Note: the PDK is modified. The flow below ran on IHP SG13G2 with a modified .lib file, in which the cells' delays, pin capacitances and power were randomly rescaled. The results are therefore not those of the original IHP SG13G2. The other PDK files (.lef, .gds, wire RC) are unchanged.

[src/rtl/ballot_collector.sv]
// rtl/ballot_collector.sv - ballot collector: dedupes voter ballots and presents the packed vote bus
module ballot_collector #(
  parameter int N = 2,
  parameter int M = 2
) (
  input  logic                   clk,
  input  logic                   rst_n,
  input  logic                   in_valid,
  output logic                   in_ready,
  input  logic [M-1:0]           in_voter,
  input  logic [N-1:0]           in_choice,
  input  logic                   close,
  output logic                   dup,
  output logic [(2**M)*N-1:0]    vote,
  output logic                   vote_valid,
  input  logic                   vote_ack,
  output logic [2**M-1:0]        voted_mask,
  output logic [M:0]             count
);

  localparam int SLOTS = 2**M;
  localparam int VW    = SLOTS * N;
  // Count value that the next fresh ballot turns into a full electorate.
  localparam logic [M:0] LAST = (M+1)'(SLOTS - 1);

  typedef enum logic {
    COLLECT = 1'b0,
    PRESENT = 1'b1
  } state_t;

  state_t            state;
  state_t            state_next;
  logic [VW-1:0]     vote_next;
  logic [SLOTS-1:0]  mask_next;
  logic [M:0]        count_next;
  logic              dup_next;
  logic              accept;
  logic              seen;
  logic              fresh;

  // Ballots are only taken while collecting; no ready while the bus is presented.
  assign in_ready = (state == COLLECT);
  assign accept   = in_valid & in_ready;
  assign seen     = voted_mask[in_voter];
  assign fresh    = accept & ~seen;

  // Next-state and next-data decode for the collect/present cycle.
  always_comb begin
    state_next = state;
    vote_next  = vote;
    mask_next  = voted_mask;
    count_next = count;
    dup_next   = 1'b0;
    case (state)
      COLLECT: begin
        if (accept && seen) begin
          dup_next = 1'b1;
        end
        if (fresh) begin
          for (int i = 0; i < SLOTS; i++) begin
            if (in_voter == i[M-1:0]) begin
              vote_next[i*N +: N] = in_choice;
            end
          end
          mask_next[in_voter] = 1'b1;
          count_next          = count + (M+1)'(1);
        end
        // The ballot arriving with close is applied before presenting.
        if ((fresh && (count == LAST)) || close) begin
          state_next = PRESENT;
        end
      end
      PRESENT: begin
        if (vote_ack) begin
          state_next = COLLECT;
          vote_next  = '0;
          mask_next  = '0;
          count_next = '0;
        end
      end
      default: begin
        state_next = COLLECT;
      end
    endcase
  end

  // State and all registered outputs; reset discards any partial election.
  always_ff @(posedge clk or negedge rst_n) begin
    if (!rst_n) begin
      state      <= COLLECT;
      vote       <= '0;
      voted_mask <= '0;
      count      <= '0;
      dup        <= 1'b0;
      vote_valid <= 1'b0;
    end else begin
      state      <= state_next;
      vote       <= vote_next;
      voted_mask <= mask_next;
      count      <= count_next;
      dup        <= dup_next;
      vote_valid <= (state_next == PRESENT);
    end
  end

endmodule
[config.mk]
export PLATFORM = ihp-sg13g2
export DESIGN_NAME = ballot_collector
export DESIGN_NICKNAME = d
export VERILOG_FILES = /design/src/rtl/ballot_collector.sv
export SDC_FILE = /design/constraint.sdc
export NUM_CORES = 1
export LEC_CHECK = 0
export ABC_AREA = 0
export BUFFER_PORTS_ARGS = -buffer_cell sg13g2_buf_2
export CAP_MARGIN = 15
export CORE_AREA = 20 20 83 86
export CTS_CLUSTER_SIZE = 5
export DETAILED_ROUTE_END_ITERATION = 10
export DIE_AREA = 0 0 103 106
export LIB_FILES = /design/modified/sg13g2_stdcell_typ_1p20V_25C.lib
export PLACE_DENSITY = 0.66
export SETUP_SLACK_MARGIN = 0.05
export SYNTH_ARGS = -nofsm -noshare
export SYNTH_HDL_FRONTEND = slang
export SYNTH_SLANG_ARGS = --single-unit
export TNS_END_PERCENT = 100
[constraint.sdc]
create_clock -name clk -period 0.91 [get_ports clk]
set_input_delay 0.091 -clock clk [delete_from_list [all_inputs] [get_ports clk]]
set_output_delay 0.091 -clock clk [all_outputs]
set_load 0.02 [all_outputs]
[ihp-sg13g2_excerpts/config.mk]
# Excerpt of ihp-sg13g2/config.mk
# The design's config.mk overrides what is set with ?=.
export DONT_USE_CELLS += \
sg13g2_lgcp_1 \
sg13g2_sighold \
sg13g2_slgcp_1 \
sg13g2_dfrbp_2
export IO_PLACER_V ?= Metal2
export IO_PLACER_H ?= Metal3
export MIN_ROUTING_LAYER    ?= Metal2
export MAX_ROUTING_LAYER    ?= Metal5
[ihp-sg13g2_excerpts/tech.lef]
# Excerpt of ihp-sg13g2/lef/sg13g2_tech.lef
LAYER Metal1
  TYPE ROUTING ;
  DIRECTION HORIZONTAL ;
  PITCH 0.42 ;
  WIDTH 0.16 ;
END Metal1
LAYER Metal2
  TYPE ROUTING ;
  DIRECTION VERTICAL ;
  PITCH 0.48 ;
  WIDTH 0.20 ;
END Metal2
LAYER Metal3
  TYPE ROUTING ;
  DIRECTION HORIZONTAL ;
  PITCH 0.42 ;
  WIDTH 0.20 ;
END Metal3
LAYER Metal4
  TYPE ROUTING ;
  DIRECTION VERTICAL ;
  PITCH 0.48 ;
  WIDTH 0.20 ;
END Metal4
LAYER Metal5
  TYPE ROUTING ;
  DIRECTION HORIZONTAL ;
  PITCH 0.42 ;
  WIDTH 0.20 ;
END Metal5
# Excerpt of ihp-sg13g2/lef/sg13g2_stdcell.lef
SITE CoreSite
  CLASS CORE ;
  SIZE 0.48 BY 3.78 ;
END CoreSite
[ihp-sg13g2_excerpts/setRC.tcl]
# Excerpt of ihp-sg13g2/setRC.tcl
# kohm/um and pF/um, for estimates until the routed wires are extracted.
set_layer_rc -layer Metal2 -resistance 2.53519E-03 -capacitance 1.69121E-04
set_layer_rc -layer Metal3 -resistance 1.54329E-03 -capacitance 1.82832E-04
set_layer_rc -layer Metal4 -resistance 6.31424E-04 -capacitance 1.66454E-04
set_layer_rc -layer Metal5 -resistance 6.84051E-04 -capacitance 8.57431E-05
set_wire_rc -signal -resistance 2.07259E-03 -capacitance 1.73072E-04
set_wire_rc -clock -resistance 2.48603E-03 -capacitance 1.44812E-04
[ihp-sg13g2_excerpts/modified/cells.lib]
/* modified .lib (not the original values) */
/* Excerpt of the modified library that the flow read. It holds, for a selection of cell families,
   the type with the most total area after synthesis of run 1. It also covers part of the worst
   setup path after synthesis of run 1. Delay tables are given for some arcs of that path, cut to
   the rows and columns near its slews and loads. Of an arc's conditions, only those that set its
   delay on the path are kept. Further tables are examples, with their first few index points only.
   Everything else is left out. */
/* /design/modified/sg13g2_stdcell_typ_1p20V_25C.lib (modified) */
library (sg13g2_stdcell_typ_1p20V_25C) {
  delay_model : table_lookup;
  capacitive_load_unit (1,pf);
  leakage_power_unit : "1pW";
  time_unit : "1ns";
  voltage_unit : "1V";
  nom_voltage : 1.2;
  power_lut_template (POWER_7x7ds1) {
    variable_1 : input_transition_time;
    variable_2 : total_output_net_capacitance;
  }
  lu_table_template (TIMING_DELAY_7x7ds1) {
    variable_1 : input_net_transition;
    variable_2 : total_output_net_capacitance;
  }
  power_lut_template (passive_POWER_7x1ds1) {
    variable_1 : input_transition_time;
  }
  cell (sg13g2_a21o_1) {
    area : 12.7008;
    cell_leakage_power : 142.466;
    pin (X) {
      direction : "output";
      function : "((A1*A2)+B1)";
      timing () {
        related_pin : "A2";
        timing_sense : positive_unate;
        timing_type : combinational;
        when : "!B1";
        cell_fall (TIMING_DELAY_7x7ds1) {
          index_1 ("0.0186, 0.0966");
          index_2 ("0.001, 0.0234");
          values ( \
            "0.0613373, 0.10067", \
            "0.0804004, 0.120135" \
          );
        }
      }
      internal_power () {
        related_pin : "B1";
        rise_power (POWER_7x7ds1) {
          index_1 ("0.0186, 0.0966");
          index_2 ("0.001, 0.0234");
          values ( \
            "0.00528143, 0.00563309", \
            "0.00498057, 0.00527902" \
          );
        }
      }
    }
    pin (A1) {
      direction : "input";
      capacitance : 0.00271758;
    }
    pin (A2) {
      direction : "input";
      capacitance : 0.00280734;
    }
    pin (B1) {
      direction : "input";
      capacitance : 0.00263163;
    }
  }
  cell (sg13g2_and2_1) {
    area : 9.072;
    cell_leakage_power : 97.7031;
    pin (X) {
      direction : "output";
      function : "(A*B)";
      timing () {
        related_pin : "A";
        timing_sense : positive_unate;
        timing_type : combinational;
        cell_rise (TIMING_DELAY_7x7ds1) {
          index_1 ("0.0186, 0.0966");
          index_2 ("0.001, 0.0234, 0.039");
          values ( \
            "0.0583418, 0.118872, 0.157331", \
            "0.0866687, 0.148056, 0.186447" \
          );
        }
      }
    }
    pin (A) {
      direction : "input";
      capacitance : 0.00205947;
    }
    pin (B) {
      direction : "input";
      capacitance : 0.00205426;
    }
  }
  cell (sg13g2_buf_16) {
    area : 45.36;
    cell_leakage_power : 706.549;
    pin (X) {
      direction : "output";
      function : "A";
      timing () {
        related_pin : "A";
        timing_sense : positive_unate;
        timing_type : combinational;
        cell_fall (TIMING_DELAY_7x7ds1) {
          index_1 ("0.0966, 0.174, 0.3294");
          index_2 ("0.001, 0.3744");
          values ( \
            "0.0771209, 0.129274", \
            "0.0960544, 0.14978", \
            "0.12344, 0.180893" \
          );
        }
      }
    }
    pin (A) {
      direction : "input";
      capacitance : 0.0127874;
    }
  }
  cell (sg13g2_dfrbpq_1) {
    area : 48.9888;
    cell_leakage_power : 260.363;
    pin (Q) {
      direction : "output";
      function : "IQ";
      timing () {
        related_pin : "CLK";
        timing_sense : non_unate;
        timing_type : rising_edge;
        cell_fall (TIMING_DELAY_7x7ds1) {
          index_1 ("0.0186, 0.0966");
          index_2 ("0.0234, 0.039");
          values ( \
            "0.238395, 0.277853", \
            "0.281412, 0.321027" \
          );
        }
      }
    }
    pin (CLK) {
      direction : "input";
      capacitance : 0.00249271;
      internal_power () {
        rise_power (passive_POWER_7x1ds1) {
          index_1 ("0.0186, 0.0966");
          values ( \
            "0.00662808, 0.0063963" \
          );
        }
      }
    }
    pin (D) {
      direction : "input";
      capacitance : 0.00127766;
    }
    pin (RESET_B) {
      direction : "input";
      capacitance : 0.00457799;
    }
    ff (IQ,IQN) {
      clear : "RESET_B'";
      clocked_on : "CLK";
      next_state : "D";
    }
  }
  cell (sg13g2_inv_1) {
    area : 5.4432;
    cell_leakage_power : 35.2818;
    pin (Y) {
      direction : "output";
      function : "!(A)";
      timing () {
        related_pin : "A";
        timing_sense : negative_unate;
        timing_type : combinational;
        cell_rise (TIMING_DELAY_7x7ds1) {
          index_1 ("0.0186, 0.0966");
          index_2 ("0.001, 0.0234, 0.039");
          values ( \
            "0.0220042, 0.0908397, 0.137107", \
            "0.0426217, 0.136296, 0.184406" \
          );
        }
      }
    }
    pin (A) {
      direction : "input";
      capacitance : 0.00237998;
    }
  }
  cell (sg13g2_mux4_1) {
    area : 38.1024;
    cell_leakage_power : 251.087;
    pin (X) {
      direction : "output";
      function : "(A0*(!S0*!S1))+(A1*(S0*!S1))+(A2*(!S0*S1))+(A3*(S0*S1))";
      timing () {
        related_pin : "A0";
        timing_sense : positive_unate;
        timing_type : combinational;
        cell_rise (TIMING_DELAY_7x7ds1) {
          index_1 ("0.0186, 0.0966, 0.174");
          index_2 ("0.001, 0.0234");
          values ( \
            "0.0852457, 0.134649", \
            "0.105677, 0.155163", \
            "0.122762, 0.172836" \
          );
        }
      }
    }
    pin (A0) {
      direction : "input";
      capacitance : 0.0020868;
    }
    pin (A1) {
      direction : "input";
      capacitance : 0.00206981;
    }
    pin (A2) {
      direction : "input";
      capacitance : 0.00208579;
    }
    pin (A3) {
      direction : "input";
      capacitance : 0.00213211;
    }
    pin (S0) {
      direction : "input";
      capacitance : 0.00618659;
    }
    pin (S1) {
      direction : "input";
      capacitance : 0.00376354;
    }
  }
  cell (sg13g2_nand2b_2) {
    area : 14.5152;
    pin (Y) {
      direction : "output";
      function : "!(!A_N*B)";
      timing () {
        related_pin : "A_N";
        timing_sense : positive_unate;
        timing_type : combinational;
        cell_fall (TIMING_DELAY_7x7ds1) {
          index_1 ("0.0186, 0.0966");
          index_2 ("0.001, 0.0468");
          values ( \
            "0.0968456, 0.216468", \
            "0.140745, 0.260626" \
          );
        }
      }
    }
    pin (A_N) {
      direction : "input";
      capacitance : 0.00191372;
    }
    pin (B) {
      direction : "input";
      capacitance : 0.00488562;
    }
  }
  cell (sg13g2_nand3b_1) {
    area : 12.7008;
    cell_leakage_power : 71.2977;
    pin (Y) {
      direction : "output";
      function : "!(!A_N*B*C)";
    }
    pin (A_N) {
      direction : "input";
      capacitance : 0.00193363;
    }
    pin (B) {
      direction : "input";
      capacitance : 0.00258659;
    }
    pin (C) {
      direction : "input";
      capacitance : 0.00260116;
    }
  }
  cell (sg13g2_nor2_1) {
    area : 7.2576;
    cell_leakage_power : 40.6325;
    pin (Y) {
      direction : "output";
      function : "!(A+B)";
      timing () {
        related_pin : "A";
        timing_sense : negative_unate;
        timing_type : combinational;
        cell_rise (TIMING_DELAY_7x7ds1) {
          index_1 ("0.0186, 0.0966, 0.174");
          index_2 ("0.001, 0.0234");
          values ( \
            "0.0255882, 0.105479", \
            "0.0400225, 0.124464", \
            "0.0478655, 0.14103" \
          );
        }
      }
    }
    pin (A) {
      direction : "input";
      capacitance : 0.00246295;
    }
    pin (B) {
      direction : "input";
      capacitance : 0.00236444;
    }
  }
  cell (sg13g2_o21ai_1) {
    area : 9.072;
    cell_leakage_power : 69.652;
    pin (Y) {
      direction : "output";
      function : "!((A1+A2)*B1)";
      timing () {
        related_pin : "B1";
        timing_sense : negative_unate;
        timing_type : combinational;
        when : "(!A1 * A2)";
        cell_fall (TIMING_DELAY_7x7ds1) {
          index_1 ("0.0966, 0.174");
          index_2 ("0.001, 0.0234");
          values ( \
            "0.0374627, 0.120381", \
            "0.0455202, 0.14502" \
          );
        }
      }
      internal_power () {
        related_pin : "B1";
        rise_power (POWER_7x7ds1) {
          index_1 ("0.0186, 0.0966, 0.174");
          index_2 ("0.001, 0.0234, 0.039");
          values ( \
            "0.00141543, 0.00184466, 0.00183829", \
            "0.00128725, 0.0016474, 0.00167997", \
            "0.00141118, 0.0015265, 0.00164046" \
          );
        }
      }
    }
    pin (A1) {
      direction : "input";
      capacitance : 0.00266352;
    }
    pin (A2) {
      direction : "input";
      capacitance : 0.00263907;
    }
    pin (B1) {
      direction : "input";
      capacitance : 0.00253561;
    }
  }
  cell (sg13g2_xnor2_1) {
    area : 14.5152;
    cell_leakage_power : 111.017;
    pin (Y) {
      direction : "output";
      function : "!(A^B)";
      timing () {
        related_pin : "A";
        timing_sense : non_unate;
        timing_type : combinational;
        cell_rise (TIMING_DELAY_7x7ds1) {
          index_1 ("0.0186, 0.0966, 0.174");
          index_2 ("0.001, 0.0234, 0.039");
          values ( \
            "0.0484125, 0.165909, 0.245949", \
            "0.0729246, 0.194539, 0.274902", \
            "0.088152, 0.219267, 0.300324" \
          );
        }
      }
    }
    pin (A) {
      direction : "input";
      capacitance : 0.00421634;
    }
    pin (B) {
      direction : "input";
      capacitance : 0.00381623;
    }
  }
}
Results with the modified .lib:
== Yosys cells after proc, flatten, opt, wreduce, memory -nomap -nowiden ==
Cells that the tools add are included.

* Add/subtract/negate cells: 1
* $lt $le $gt $ge: 2
* Equal/unequal tests: 10
* Mux-type cells: 22
* Bitwise gates (word level): 5
* Reduce and logical (&&, ||, !) cells: 10

{| class="wikitable"
|+ Operators by type and width
! kind !! number
|-
| 2-to-1 mux 8 bit || 2
|-
| case mux 8 bit (2 select lines) || 1
|-
| AND reduction 3 bit || 4
|-
| != test 2 x 1 -> 1 bit, second input constant || 5
|-
| 2-to-1 mux 2 bit || 4
|-
| 2-to-1 mux 4 bit || 2
|-
| case mux 4 bit (2 select lines) || 1
|-
| 2-to-1 mux 1 bit || 6
|-
| 2-to-1 mux 3 bit || 2
|-
| case mux 3 bit (2 select lines) || 1
|-
| == test 2 bit, second input constant || 2
|-
| bitwise OR 4 bit || 1
|-
| adder 3 x 1 -> 3 bit, second input constant || 1
|-
| == test 3 x 2 -> 1 bit, second input constant || 1
|-
| logical AND 1 bit || 3
|-
| < comparator 2 x 3 -> 1 bit, second input constant || 1
|-
| bitwise AND 1 bit || 2
|-
| binary-select mux 1 bit (select 2 bit) || 1
|-
| demux 1 bit (select 2 bit) || 1
|-
| == test 2 x 1 -> 1 bit, second input constant || 1
|-
| >= comparator 2 x 1 -> 1 bit, second input constant || 1
|-
| logical NOT 2 bit || 1
|-
| != test 2 bit, second input constant || 1
|-
| inverter 1 bit || 2
|-
| other kinds (3) || 3
|}

* Register bits: 17
* Output and inout port bits: 18
* Logic and storage cells: 58

== Logic depth before layout (Yosys ltp) ==
Gate-level depths: netlist of run 1.

* Word-level depth: 8
* Gate-level depth with buffers: 5
* Mapped depth without buffers: 4

== Least setup slack after synthesis of run 1 ==
No wires, ideal clock.

* Path type: reg-to-reg
* Start point: register state
* End point: register vote[0]
* Data arrival time: 0.711 ns
* Required time: 0.778 ns
* Setup slack: 0.067 ns
* Stages on the path, launching flop included: 6
* Cells stage by stage: dfrbpq_1 buf_16 nand2b_2 o21ai_1 o21ai_1 a21o_1

* Longest elaborated chain between the ends: 5
* Elaborated cells on any way between the ends: 8

{| class="wikitable"
|+ RTL lines
! element !! line !! source
|-
| from (decl) || 31 || <nowiki>state_t state;</nowiki>
|-
| from (signal assigned) || 97 || <nowiki>state <= state_next;</nowiki>
|-
| inverter 1 bit || n/a ||
|-
| bitwise AND 1 bit || 43 || <nowiki>assign accept = in_valid & in_ready;</nowiki>
|-
| bitwise AND 1 bit || 45 || <nowiki>assign fresh = accept & ~seen;</nowiki>
|-
| != test 2 x 1 -> 1 bit (no line) || n/a ||
|-
| AND reduction 3 bit (no line) || n/a ||
|-
| to (signal assigned) || 98 || <nowiki>vote <= vote_next;</nowiki>
|-
| to (decl) || 14 || <nowiki>output logic [(2**M)*N-1:0] vote,</nowiki>
|}

Parallel ways exist; a longest one is shown, timed or not.
A chain may end at the register's enable or synchronous reset.

== Worst setup path in the final report of run 1 ==
* Start point: register state
* End point: register vote[1]

Same word-level chain as after synthesis.

== Use of the excerpt's cells after synthesis of run 1 ==
{| class="wikitable"
|+ Cells by type
! cell !! number !! area of all instances (sq um)
|-
| dfrbpq_1 || 17 || 832.8
|-
| a21o_1 || 9 || 114.3
|-
| o21ai_1 || 9 || 81.6
|-
| nor2_1 || 11 || 79.8
|-
| and2_1 || 8 || 72.6
|-
| buf_16 || 1 || 45.4
|-
| mux4_1 || 1 || 38.1
|-
| inv_1 || 5 || 27.2
|-
| nand3b_1 || 2 || 25.4
|-
| nand2b_2 || 1 || 14.5
|-
| xnor2_1 || 1 || 14.5
|-
| other types (5) || 10 || 114.3
|-
| total || 75 || 1460.6
|}

== Worst setup path after synthesis of run 1, arc by arc ==
No wires, ideal clock.

* Path type: reg-to-reg
* Clock arrival at the launching flip-flop: 0.0000 ns

{| class="wikitable"
|+ Arc by arc
! cell !! arc !! edges !! input transition (ns) !! fanout !! load (pF) !! arc delay (ns) !! arrival at the output (ns)
|-
| dfrbpq_1 || CLK -> Q || rise -> fall || 0.0000 || 2 || 0.0326 || 0.2513 || 0.2513
|-
| buf_16 || A -> X || fall -> fall || 0.1208 || 9 || 0.0216 || 0.0859 || 0.3373
|-
| nand2b_2 || A_N -> Y || fall -> fall || 0.0184 || 6 || 0.0182 || 0.1417 || 0.4790
|-
| o21ai_1 || A2 -> Y || fall -> rise || 0.0784 || 4 || 0.0104 || 0.1091 || 0.5881
|-
| o21ai_1 || B1 -> Y || rise -> fall || 0.1044 || 2 || 0.0055 || 0.0554 || 0.6435
|-
| a21o_1 || A2 -> X || fall -> fall || 0.0429 || 1 || 0.0013 || 0.0678 || 0.7113
|}

* Data arrival time: 0.7113 ns
* Required time: 0.7783 ns
* Setup slack: 0.0670 ns

Results with the modified .lib:
==> results.txt, run 1 <==
- Final Routed Wirelength: 2.81 mm
- Clock tree from TritonCTS: done
- Setup violators final: 0
- Final critical-path required period: 839 ps
- At the pin with the least slew margin, the transition time is 158 ps.
- The run finished with clean final reports.
* Total die area: 10900 sq um
* Overall via count from detail_route: 619
* Placeable core region: 3770 sq um
* Crit-path max FO: 6
- RSZ-0062 raised after global routing: yes
- Grt ovf: 0
- The number of placed instances, taps included, is 103.
- The share of total power dissipated in the clock network is 0.250.
* Netlist area before placement: 1460 sq um
- Max-cap check violation count: 0
- Overall power consumption after layout is estimated at 1.48 mW.
* Clock latency at the later pin of the worst-skew pair: 130 ps
- For this run, the post-layout net count is 124.
* Via count of the first global-routing pass: 667
- The number of max-fanout violations in the final report is 0.
- The worst setup path is launched from a flip-flop.
* Die width: 103 um
- The netlist uses 16 different library cells.
- After synthesis the netlist holds a flip-flop and latch count of 17.
* Number of nets with antenna violations after detailed routing: 0
* Average via count per standard cell: between 5 and 6
- Count of fill cells added during filler insertion: between 200 and 250
- After detailed routing, the number of remaining DRC violations is 0.
- Across every metal layer, demand over resource in global routing totals 0.0384.
- Share of total power consumed by net switching: 0.275
- By count the netlist is led by sg13g2_dfrbpq_1 (17), sg13g2_nor2_1 (11), sg13g2_a21o_1 (9), sg13g2_o21ai_1 (9), sg13g2_and2_1 (8).
- The count of cells in the finished layout, fillers not included, comes to 116.
* Antenna violations before repair: 0
- STA puts the critical path data required time at 910 ps.
- Share of Yosys cell area claimed by the top area cell type: 0.570
* Total I/O pin count: 27
* Relative slew slack: 0.937
- The tree built by TritonCTS fans out to 17 sinks.
- Routed WL per cell: 24.2 um
- In this run the mean area of a mapped cell was 19.5 sq um.
- The initial utilization of the core area, before any placement, comes to 0.387.
* Leak: around 120 nW
- For this run, the number of Yosys warnings is 1.
- Worst Path Class, Setup: flip-flop to flip-flop
- Reg2reg setup slack: 70 ps
* CTS root buf: sg13g2_buf_2
- Final max-slew violation count: 0
* Row count: 16
- For the final routed database, the setup TNS stands at 0 ps.
- Routability-driven placement congestion ratio: 0.473
- Share of the yosys chip area belonging to registers: 0.570
- Data on the critical path arrives at its endpoint at 840 ps.
- In the final layout, the share of cells above drive strength 1 is 0.336.
* First-pass GRT wire length: roughly 4.3 mm
- The tightest min-delay check is of the input port to flip-flop type.
* Maximum number of pins on one net before global-route repair: 9
- Of the available clock period, the critical path in the final layout requires 0.922.
- Port buffer count: 26
* Combinational share of power: 0.242
- Buffers inserted during clock tree synthesis total 5.
- Of the total power, registers draw 0.508.
* H-tree depth: 2
- In the synthesized netlist the dominant register cell turns out to be sg13g2_dfrbpq_1.
- Summed over all nets, the switching power comes to 0.408 mW.
* Clock transition at path regs: about 40 ps
* Post-synth top area cell: sg13g2_dfrbpq_1
- The internal portion of the total power is 1.07 mW.
- Dividing total power by cell area gives a power density of roughly 820 nW/um^2.
- By area the synthesized netlist is led by sg13g2_dfrbpq_1 (57%), sg13g2_a21o_1 (7.8%), sg13g2_o21ai_1 (5.6%).
- Antenna diode count: 0
* Capturing element type of the critical path: flip-flop
- Once detailed placement completed, the half-perimeter wirelength came to 2.30 mm.
- Post-Syn Instances: 75
- Count leader, synth: sg13g2_dfrbpq_1
- For this run, the detailed router's first-pass iteration total came to 4.
- Die boundary height: 106 um
- Between clock sinks in the finished design, the worst skew comes to 4.90 ps.
- The final hold violation count is 0.
* Tap Count: 0
- Compared with the post-synthesis result, the final layout area differs by 23.7%.
- Post-synth net total: 84
- Timing would allow up to 1190 MHz.
- VDD sags by at most 0.00606 V.
* Maximum root-to-sink buffer count: 2
- After the first detailed-routing iteration, the DRC count stood at 50.
critical path, stage by stage (launching register included):
cell             delay, ps
sg13g2_dfrbpq_2        230
sg13g2_nand2b_2        160
sg13g2_buf_1            60
sg13g2_o21ai_1         110
sg13g2_o21ai_1          70
sg13g2_a21o_1           80
through the flow:
stage / setup slack (ps) / instance area [sq um] / hold WS [ps] / utilization
detailed placement: 65.3 / 1670 / 242 / 0.443
finish: 70.9 / 1810 / 117 / 0.479
CTS: 60.9 / 1760 / 109 / 0.467
global route: 27.4 / 1810 / 112 / 0.479
floorplan: 67.0 / 1460 / 188 / -
global placement: 111 / 1670 / 252 / 0.443
repair_timing:
action	in CTS	in global routing
hold buffers	0	0
resized for setup	0	2
setup endpoints to repair	0	10
setup buffers	0	5
hold endpoints to repair	0	0
area by class of cell:
class | instances | area (sq um) | share of cell area
sequential | 17 | 835 | 0.462
inverter | 5 | 27.2 | 0.0151
clock buffer | 8 | 88.9 | 0.0492
multi-input combinational | 52 | 562 | 0.311
timing repair buffer | 34 | 294 | 0.163
power by group through the flow:
stage	Sequential [mW]	Combinational, mW	Clock, mW
2_1_floorplan	0.812	0.171	0
3_3_place_gp	0.754	0.350	0
3_5_place_dp	0.760	0.351	0
4_1_cts	0.752	0.353	0.378
5_1_grt	0.763	0.400	0.411
6_report	0.752	0.359	0.370
sequential cells by signal, summed over array words and instances, names as in the netlist:
name        count
dup             1
vote            8
voted_mask      4
count           3
state           1
layer usage:
layer | vias up | part of all wire | routed length [um] | track usage
Metal5 | - | 0 | 0 | 0
Metal4 | 0 | 0.0089 | 25 | 0
Metal3 | 4 | 0.36 | 1000 | 0.0520
Metal2 | 265 | 0.63 | 1780 | 0.111
Metal1 | 350 | - | - | -
cells by family (layout without fill, tap and decap cells):
logic type | Yosys count | after routing | synth area share
buffers and inverters | 6 | 47 | 0.0497
XOR/XNOR | 1 | 1 | 0.00994
flip-flops | 17 | 17 | 0.570
AND/OR/NAND/NOR | 32 | 32 | 0.210
AO/OA/AOI/OAI | 18 | 18 | 0.134
multiplexers | 1 | 1 | 0.0261
cells in the final DEF (no fill, tap or decap), types with 2 or more instances in the layout:
master	Yosys	final
sg13g2_and2_1	8	8
sg13g2_nor4_2	2	2
sg13g2_nor3_1	5	4
sg13g2_nand3b_1	2	2
sg13g2_buf_1	0	8
sg13g2_inv_1	5	5
sg13g2_a21o_1	9	9
sg13g2_dfrbpq_1	17	16
sg13g2_buf_2	0	31
sg13g2_buf_4	0	3
sg13g2_nor2_1	11	11
sg13g2_o21ai_1	9	9
final timing paths:
| kind | from | end | depth (start not counted) |
|---|---|---|---|
| max | state$_DFF_PN0_ | vote[1]$_DFFE_PN0P_ | 5 |
| min | close | state$_DFF_PN0_ | 3 |
| max reg2reg | state$_DFF_PN0_ | vote[1]$_DFFE_PN0P_ | 5 |
| min reg2reg | vote[1]$_DFFE_PN0P_ | vote[1]$_DFFE_PN0P_ | 1 |
| max in group asynchronous | rst_n | vote[1]$_DFFE_PN0P_ | 2 |
| min in group asynchronous | rst_n | state$_DFF_PN0_ | 1 |
Power figures use the tool's default switching activity.
==> run 2, diff against run 1 <==
==> constraint.sdc (replaced) <==
create_clock -name clk -period 0.85 [get_ports clk]
set_input_delay 0.085 -clock clk [delete_from_list [all_inputs] [get_ports clk]]
set_output_delay 0.085 -clock clk [all_outputs]
set_load 0.02 [all_outputs]
Results with the modified .lib:
==> results.txt, run 2 (same netlist as run 1, synthesis figures left out) <==
- Count of unresolved DRC violations after routing: 0 (unchanged)
- Cells along the critical path: nand2b_2, buf_2, nor4_2, o21ai_1, a21o_1
- Total I/O pin count: 27 (unchanged)
* Hold Fails Final Rpt: 0 (unchanged)
- Final Skew: 12.1 ps (+7.19 ps)
- The switching portion of total power came to 0.288 (+0.0121).
- Max rail drop VDD: 0.00379 V (-38%)
* Total routing resource utilization after global routing: 0.0424 (+0.00395)
- Max-cap check violation count: 0 (unchanged)
- Element type at the critical path start: flip-flop
- The achievable clock frequency was 1260 MHz (+5.9%).
- Arrival @ worst endpoint: 800 ps (-40 ps)
* Area added between synthesis and finish: 32.2%
- Count of nets after finishing: 136 (+9.7%)
* Final instance count without filler cells: 128 (+10%)
- Routed wl Metal4: 111 um (+340%)
* Cts bufs inserted: 5 (unchanged)
- Status: completed
* Total negative slack for setup checks: 0 ps (unchanged)
- The area of the die came to 10900 sq um (unchanged).
- Setup repair after global routing could not meet its margin everywhere.
- The power share of the sequential group is 0.481 (-0.027).
* Tap Count: 0 (unchanged)
* Worst min-delay path class: input port to flip-flop
- Via count of the first global-routing pass: 721 (+8.1%)
- The proportion of layout cells with a drive suffix above 1 came to 0.391 (+0.0544).
- The area after detailed placement was 1690 sq um (+0.98%).
- The required time at the worst-slack endpoint is 860 ps (-50 ps).
* Initial core utilization: 0.387 (unchanged)
* Buffers and inverters on the worst path: 1 (unchanged)
* Power density normalized to cell area: 855 nW/um^2 (+4.4%)
* Internal power of the cells: 1.18 mW (+9.7%)
* Crit-path max FO: 4 (-2)
* Combinational share of power: 0.268 (+0.026)
* Clock latency at the later pin of the worst-skew pair: 140 ps (about the same)
- The chip height is 106 um (unchanged).
- Largest registers: vote x8, voted_mask x4, count x3
* Final max-slew violation count: 0 (unchanged)
- Worst path top cell family by delay: simple AND/OR/NAND/NOR gates
- Leak: 109 nW (-6.4%)
* Relative slew slack: 0.933 (-0.00419)
- Clock transition at path regs: 40 ps (about the same)
- The row count is 16 (unchanged).
- The biggest cell delay along the critical path came to 220 ps (about the same).
* Num Clock Sinks: 17 (unchanged)
- The critical path in this run is classified as flip-flop to flip-flop.
- The reg-to-reg setup timing slack is 60 ps (about the same).
- Share of power burned in the clock network: 0.251 (about the same)
- Overall via count from detail_route: 723 (+17%)
* Die width: 103 um (unchanged)
- The core box area came to 3770 sq um (unchanged).
* Routed wl Metal3: 1.18 mm (+18%)
* Setup violators final: 0 (unchanged)
- Tightest hold margin: 106 ps (-10.6 ps)
- The final wirelength is 3.24 mm (+15%).
- Commonest non-fill, non-tap cells in the layout: sg13g2_buf_2 (35), sg13g2_buf_1 (16), sg13g2_dfrbpq_1 (14), sg13g2_o21ai_1 (9), sg13g2_a21o_1 (9)
- Average via count per standard cell: 5.65 (+5.9%)
- Routed WL per cell: 25.3 um (+4.5%)
* Pins over their fanout limit: 0 (unchanged)
* Actual slew at the worst max-slew pin: 168 ps (+10.5 ps)
- Fraction of the cycle the final worst path needs: 0.932 (+0.0103)
* First-pass GRT wire length: 4.79 mm (+10%)
- The number of antenna diodes was 0 (unchanged).
- The total congestion overflow came to 0 (unchanged).
- The number of instances in the placed design is 105 (+1.9%).
- Metal2 Routed Length: 1.94 mm (+9.3%)
- Critical-path cell with the highest stage delay: sg13g2_dfrbpq_2
* Most common library cell in the layout ignoring fill and taps: sg13g2_buf_2
- Number of nets with antenna violations after detailed routing: 0 (unchanged)
- Flip-flop count of the largest register, all copies and words added: 8 (unchanged)
* Switching power: 0.475 mW (+16%)
* Antenna violations before repair: 0 (unchanged)
* DP HPWL: 2.32 mm (+1.2%)
- Capturing element type of the critical path: flip-flop
- The final cell area excluding filler cells was 1930 sq um (+6.8%).
* Port buffer count: 26 (unchanged)
* Violation count after the first detailed-route iteration: 63 (+26%)
- The count of hold-fix buffers inserted at cts was 0 (unchanged).
- Maximum number of pins on one net before global-route repair: 9 (unchanged)
* Top register by number of flip-flops: vote
- In this run the clock root is driven by a sg13g2_buf_2.
- TritonCTS built the clock tree.
- The maximum clock path buffer count came to 2 (unchanged).
* Routability-driven placement congestion ratio: 0.486 (+2.7%)
* H-tree depth: 2 (unchanged)
- DRT Pass-1 Iters: 4 (unchanged)
- The shortest clock period the worst path allows after layout was 793 ps (-46.6 ps).
## run 2: power by group through the flow
stage | logic (mW) | registers [mW] | clock network (mW)
floorplan | 0.183 | 0.871 | 0
global placement | 0.384 | 0.805 | 0
detailed placement | 0.387 | 0.809 | 0
CTS | 0.412 | 0.795 | 0.421
global route | 0.486 | 0.807 | 0.451
finish | 0.443 | 0.794 | 0.415
## run 2: per-stage QoR
stage                      util  setup slack [ps]  power, mW
after floorplan               -              45.7       1.05
after detailed placement  0.448              36.8       1.20
after CTS                 0.487              51.5       1.63
final                     0.512              57.5       1.65
after global placement    0.448              60.3       1.19
after global routing      0.512             -3.97       1.74
## run 2: timing repair
| item | CTS | global route |
|---|---|---|
| setup buffers | 6 | 9 |
| resized for setup | 2 | 9 |
| pin swaps | 2 | 13 |
| setup endpoints to repair | 7 | 15 |
| hold endpoints to repair | 0 | 0 |
## run 2: cell type report
class                      count  area (sq um)
multi-input combinational     52           588
inverter                       5          27.2
fill                         227          1840
clock buffer                   8          88.9
sequential                    17           838
timing repair buffer          46           388
## run 2: final timing paths
kind | start | endpoint | depth (start not counted)
max | state$_DFF_PN0_ | vote[5]$_DFFE_PN0P_ | 5
min in group asynchronous | rst_n | count[0]$_DFFE_PN0P_ | 1
min | close | state$_DFF_PN0_ | 3
max in group asynchronous | rst_n | vote[5]$_DFFE_PN0P_ | 2
max reg2reg | state$_DFF_PN0_ | vote[5]$_DFFE_PN0P_ | 5
min reg2reg | vote[2]$_DFFE_PN0P_ | vote[2]$_DFFE_PN0P_ | 1
## run 2: metal layers
metal,GRT usage,up-vias,share of wire
Metal2,0.120,331,0.60
Metal5,0,-,0
Metal3,0.0589,17,0.36
Metal1,-,375,-
Metal4,0,0,0.034
## run 2: worst register-to-register path, delay by kind of cell, from the launching register on
kind | cells | stage delay [ps]
AND/OR/NAND/NOR | 2 | 230
flip-flops | 1 | 220
buffers and inverters | 1 | 70
AO/OA/AOI/OAI | 2 | 160
==> run 3, diff against run 2 <==
--- a/config.mk
+++ b/config.mk
@@ -5,7 +5,7 @@
 export SDC_FILE = /design/constraint.sdc
 export NUM_CORES = 1
 export LEC_CHECK = 0
-export ABC_AREA = 0
+export ABC_AREA = 1
 export BUFFER_PORTS_ARGS = -buffer_cell sg13g2_buf_2
 export CAP_MARGIN = 15
 export CORE_AREA = 20 20 83 86
@@ -13,7 +13,7 @@
 export DETAILED_ROUTE_END_ITERATION = 10
 export DIE_AREA = 0 0 103 106
 export LIB_FILES = /design/modified/sg13g2_stdcell_typ_1p20V_25C.lib
-export PLACE_DENSITY = 0.66
+export PLACE_DENSITY = 0.8
 export SETUP_SLACK_MARGIN = 0.05
 export SYNTH_ARGS = -nofsm -noshare
 export SYNTH_HDL_FRONTEND = slang
Results with the modified .lib:
==> results.txt, run 3 <==
- The per-cell via count in the routed design came to 4.71 (-17%).
- Row count: 16 (unchanged)
- H-tree depth: 2 (unchanged)
* RSZ-0062 raised after global routing: yes
* Count of fill cells added during filler insertion: 202 (-11%)
- The switching portion of total power is 0.345 (+0.0570).
- Simple-gate portion of the synthesized area: 0.328 (+0.118)
- The core box area was 3770 sq um (unchanged).
- Post-synth net total: 145 (+73%)
* CTS root buf: sg13g2_buf_2
* Num Clock Sinks: 17 (unchanged)
- Counting flops per register, the top entry is vote.
* Placed instance count: 168 (+60%)
- Die width: 103 um (unchanged)
- The effective utilization at floorplan was 0.529 (+0.142).
- Most common library cell in the layout ignoring fill and taps: sg13g2_buf_2
- Fraction of layout cells with a size suffix above 1: 0.533 (+0.142)
- The share of the synthesized area in compound gates (AO/OA/AOI/OAI) came to 0.0581 (-0.0760).
- Relative slew slack: 0.941 (+0.00870)
* Reg2reg setup slack: 80 ps (+20 ps)
* Levels on crit path: 11 (+6)
* Largest registers: vote x8, voted_mask x4, count x3
* Setup violators final: 0 (unchanged)
- The depth of the most critical reg-to-reg path is 11 (+6).
- The internal power of the cells was 1.37 mW (+16%).
* Grt ovf: 0 (unchanged)
- Most used flip-flop cell after synthesis: sg13g2_dfrbpq_1
* Max rail drop VDD: 0.00815 V (+120%)
- Routability-driven placement congestion ratio: 0.494 (+1.7%)
* Required @ worst endpoint: 860 ps (about the same)
- The first-pass GRT wire length is 5.52 mm (+15%).
- In this design, the critical path's most frequently occurring cell is sg13g2_inv_2.
* Leak: 82.6 nW (-24%)
* Overall power after layout: 2.08 mW (+26%)
- Dominant combinational cell family by area after synthesis: simple AND/OR/NAND/NOR gates
- The first-pass iteration count of the detailed router was 4 (unchanged).
* Switching power: 0.718 mW (+51%)
- The multi-input logic area came to 822 sq um (+40%).
- Count of unresolved DRC violations after routing: 0 (unchanged)
- Clock latency at the later pin of the worst-skew pair: 140 ps (about the same)
* Flip-flop count of the largest register, all copies and words added: 8 (unchanged)
* Via count of the first global-routing pass: 940 (+30%)
- Element type at the critical path start: flip-flop
- The total of flip-flops plus latches after synthesis was 17 (unchanged).
* Clock transition at path regs: 40 ps (about the same)
- Worst Path Class, Setup: flip-flop to flip-flop
* DP HPWL: 2.75 mm (+18%)
- The flow ran to the end, and the final reports show no timing, DRC or antenna violations.
* Average footprint of a synthesized cell: 14.7 sq um (-25%)
- The synthesis warning total is 1 (unchanged).
- The buffer and inverter count on the worst path was 5 (+4).
- The remaining antenna violation count was 0 (unchanged).
- The xor-xnor portion of the synthesized cell area came to 0.00727 (-0.00267).
* Actual slew at the worst max-slew pin: 147 ps (-21.8 ps)
- Overall via count from detail_route: 866 (+20%)
* Combinational share of power: 0.392 (+0.124)
- The tap cell instance count was 0 (unchanged).
- Among all stages on the critical path, the largest delay is contributed by sg13g2_dfrbpq_2.
* Total I/O pin count: 27 (unchanged)
* Number of hold buffers added after cts: 0 (unchanged)
- Share of Yosys cell area claimed by the top area cell type: 0.417 (-0.153)
* Die boundary height: 106 um (unchanged)
- Maximum number of pins on one net before global-route repair: 9 (unchanged)
- The first-iteration detailed-routing DRC count was 66 (+4.8%).
- Hold Fails Final Rpt: 0 (unchanged)
* Fraction of the cycle the final worst path needs: 0.906 (-0.0262)
- The worst setup path is captured at a flip-flop.
- The power share of the sequential group came to 0.407 (-0.074).
* Netlist area before placement: 2000 sq um (+37%)
* Pins over their fanout limit: 0 (unchanged)
- From synthesis to final layout, the design area changed by 20.0%.
- Maximum root-to-sink buffer count: 2 (unchanged)
* Share of the yosys chip area belonging to registers: 0.417 (-0.153)
- The number of antenna diodes is 0 (unchanged).
- Max-cap check violation count: 0 (unchanged)
* Routed WL per cell: 19.3 um (-23%)
- Longest individual stage delay on the worst path: 220 ps (about the same)
- Final Routed Wirelength: 3.56 mm (+10%)
* Final instance count without filler cells: 184 (+44%)
* Power density normalized to cell area: 870 nW/um^2 (+1.7%)
- Number of distinct standard cells referenced by the synthesized netlist: 19 (+3)
* Hold Path Depth: 4 (+1)
- The endpoint identified for the worst register-to-register timing path is count[2]$_DFFE_PN0P_.
- Worst path top cell family by delay: simple AND/OR/NAND/NOR gates
* Register cell area after layout: 836 sq um (-0.22%)
- End point of the worst hold path: state$_DFF_PN0_
- The total CTS buffers was 5 (unchanged).
* Final max-slew violation count: 0 (unchanged)
* Post-synth top area cell: sg13g2_dfrbpq_1
- Worst r2r src: voted_mask[2]$_DFFE_PN0P_
- The tightest min-delay check is of the input port to flip-flop type.
- Final Skew: 4.83 ps (-7.26 ps)
- Post-Syn Instances: 136 (+81%)
* Count leader, synth: sg13g2_inv_1
* Post-synthesis mux area share: 0 (-0.0261)
- After synthesis, the cell types taking the most area are sg13g2_dfrbpq_1 (42%), sg13g2_nor2_2 (7.1%), sg13g2_inv_1 (6.0%).
- The area of the die was 10900 sq um (unchanged).
* Final critical-path required period: 770 ps (-22.3 ps)
* Port buffer count: 26 (unchanged)
- The critical-path maximum fanout came to 5 (+1).
- In this run the most critical hold path is launched from close.
- The fraction of power consumed by the clock network was 0.201 (-0.050).
* Clock tree from TritonCTS: done
- Achievable clock frequency: 1300 MHz (+2.9%)
* Count of nets after finishing: 192 (+41%)
- The overall routing resource usage was 0.0471 (+0.00472).
- Arrival @ worst endpoint: 780 ps (-20 ps)
- By count the netlist is led by sg13g2_inv_1 (22), sg13g2_dfrbpq_1 (17), sg13g2_inv_2 (14).
- Commonest non-fill, non-tap cells in the layout: sg13g2_buf_2 (33), sg13g2_inv_2 (19), sg13g2_inv_1 (17), sg13g2_nor2_2 (15), sg13g2_dfrbpq_1 (15)
- The initial antenna violation count was 0 (unchanged).
- The signal on the critical path passes through inv_2, nor3_2, nor2_2, inv_2, nor3_2, nor2b_2, buf_8, inv_2, nor2b_1, nor2_2, inv_1.
==> run 3: cell count changes after synthesis, sizes merged, moves of 3 or more <==
cell and change:
a21o -9, a21oi +8, and2 -8, buf +4, inv +32, nand2 +3
nor2 +15, nor2b +18, nor3 +11, o21ai -6
==> run 3: worst max path at each step <==
stage | start | end | slack [ps]
3_5_place_dp | voted_mask[2]$_DFFE_PN0P_ | count[1]$_DFFE_PN0P_ | -0.03
4_1_cts | voted_mask[2]$_DFFE_PN0P_ | count[1]$_DFFE_PN0P_ | 60
2_1_floorplan | voted_mask[0]$_DFFE_PN0P_ | vote[2]$_DFFE_PN0P_ | 60
6_report | voted_mask[2]$_DFFE_PN0P_ | count[2]$_DFFE_PN0P_ | 80
5_1_grt | voted_mask[2]$_DFFE_PN0P_ | voted_mask[3]$_DFFE_PN0P_ | 20
3_3_place_gp | voted_mask[2]$_DFFE_PN0P_ | count[1]$_DFFE_PN0P_ | 70
==> run 3: power groups by stage <==
| stage | Combinational [mW] | Clock [mW] | Sequential, mW |
|---|---|---|---|
| after floorplan | 0.399 | 0 | 0.963 |
| after global placement | 0.706 | 0 | 0.854 |
| after detailed placement | 0.730 | 0 | 0.857 |
| after CTS | 0.769 | 0.427 | 0.844 |
| after global routing | 0.898 | 0.472 | 0.860 |
| final | 0.817 | 0.419 | 0.849 |
==> run 3: worst reg2reg max path: stages, from the launching register on <==
cell and delay, ps:
sg13g2_dfrbpq_2 220, sg13g2_inv_2 30, sg13g2_nor3_2 60, sg13g2_nor2_2 30, sg13g2_inv_2 30, sg13g2_nor3_2 20
sg13g2_nor2b_2 70, sg13g2_buf_8 70, sg13g2_inv_2 40, sg13g2_nor2b_1 40, sg13g2_nor2_2 20, sg13g2_inv_1 20
==> run 3: kinds of logic after synthesis <==
logic type | count (synthesis)
simple gates | 65
xor+xnor | 1
buf+inv | 42
flops | 17
compound gates | 11
==> run 3: stage by stage <==
stage           util  setup WS [ps]  TNS [ps]  hold slack [ps]  area, sq um
4_1_cts        0.609           55.8         0              108         2300
3_3_place_gp   0.575           69.5         0              259         2170
5_1_grt        0.635           23.6         0              104         2400
2_1_floorplan      -           59.6         0              196         2000
6_report       0.635           79.7         0              113         2400
3_5_place_dp   0.575        -0.0303   -0.0303              261         2170
==> run 3: layer usage <==
| metal | GRT usage | share of wire | wire (um) | vias to the layer above |
|---|---|---|---|---|
| Metal1 | - | - | - | 506 |
| Metal3 | 0.0691 | 0.39 | 1400 | 6 |
| Metal5 | 0 | 0 | 0 | - |
| Metal2 | 0.128 | 0.60 | 2140 | 354 |
| Metal4 | 0 | 0.0067 | 24 | 0 |
==> run 3: final cells by class <==
type | count | share of cell area
Timing Repair Buffer | 45 | 0.170
Sequential cell | 17 | 0.349
Clock buffer | 8 | 0.0371
Inverter | 37 | 0.101
Multi-Input combinational cell | 77 | 0.343
==> run 3: what timing repair did <==
item	4_1_cts	5_1_grt
setup buffers	2	6
setup endpoints to repair	12	15
gates resized for setup	4	15
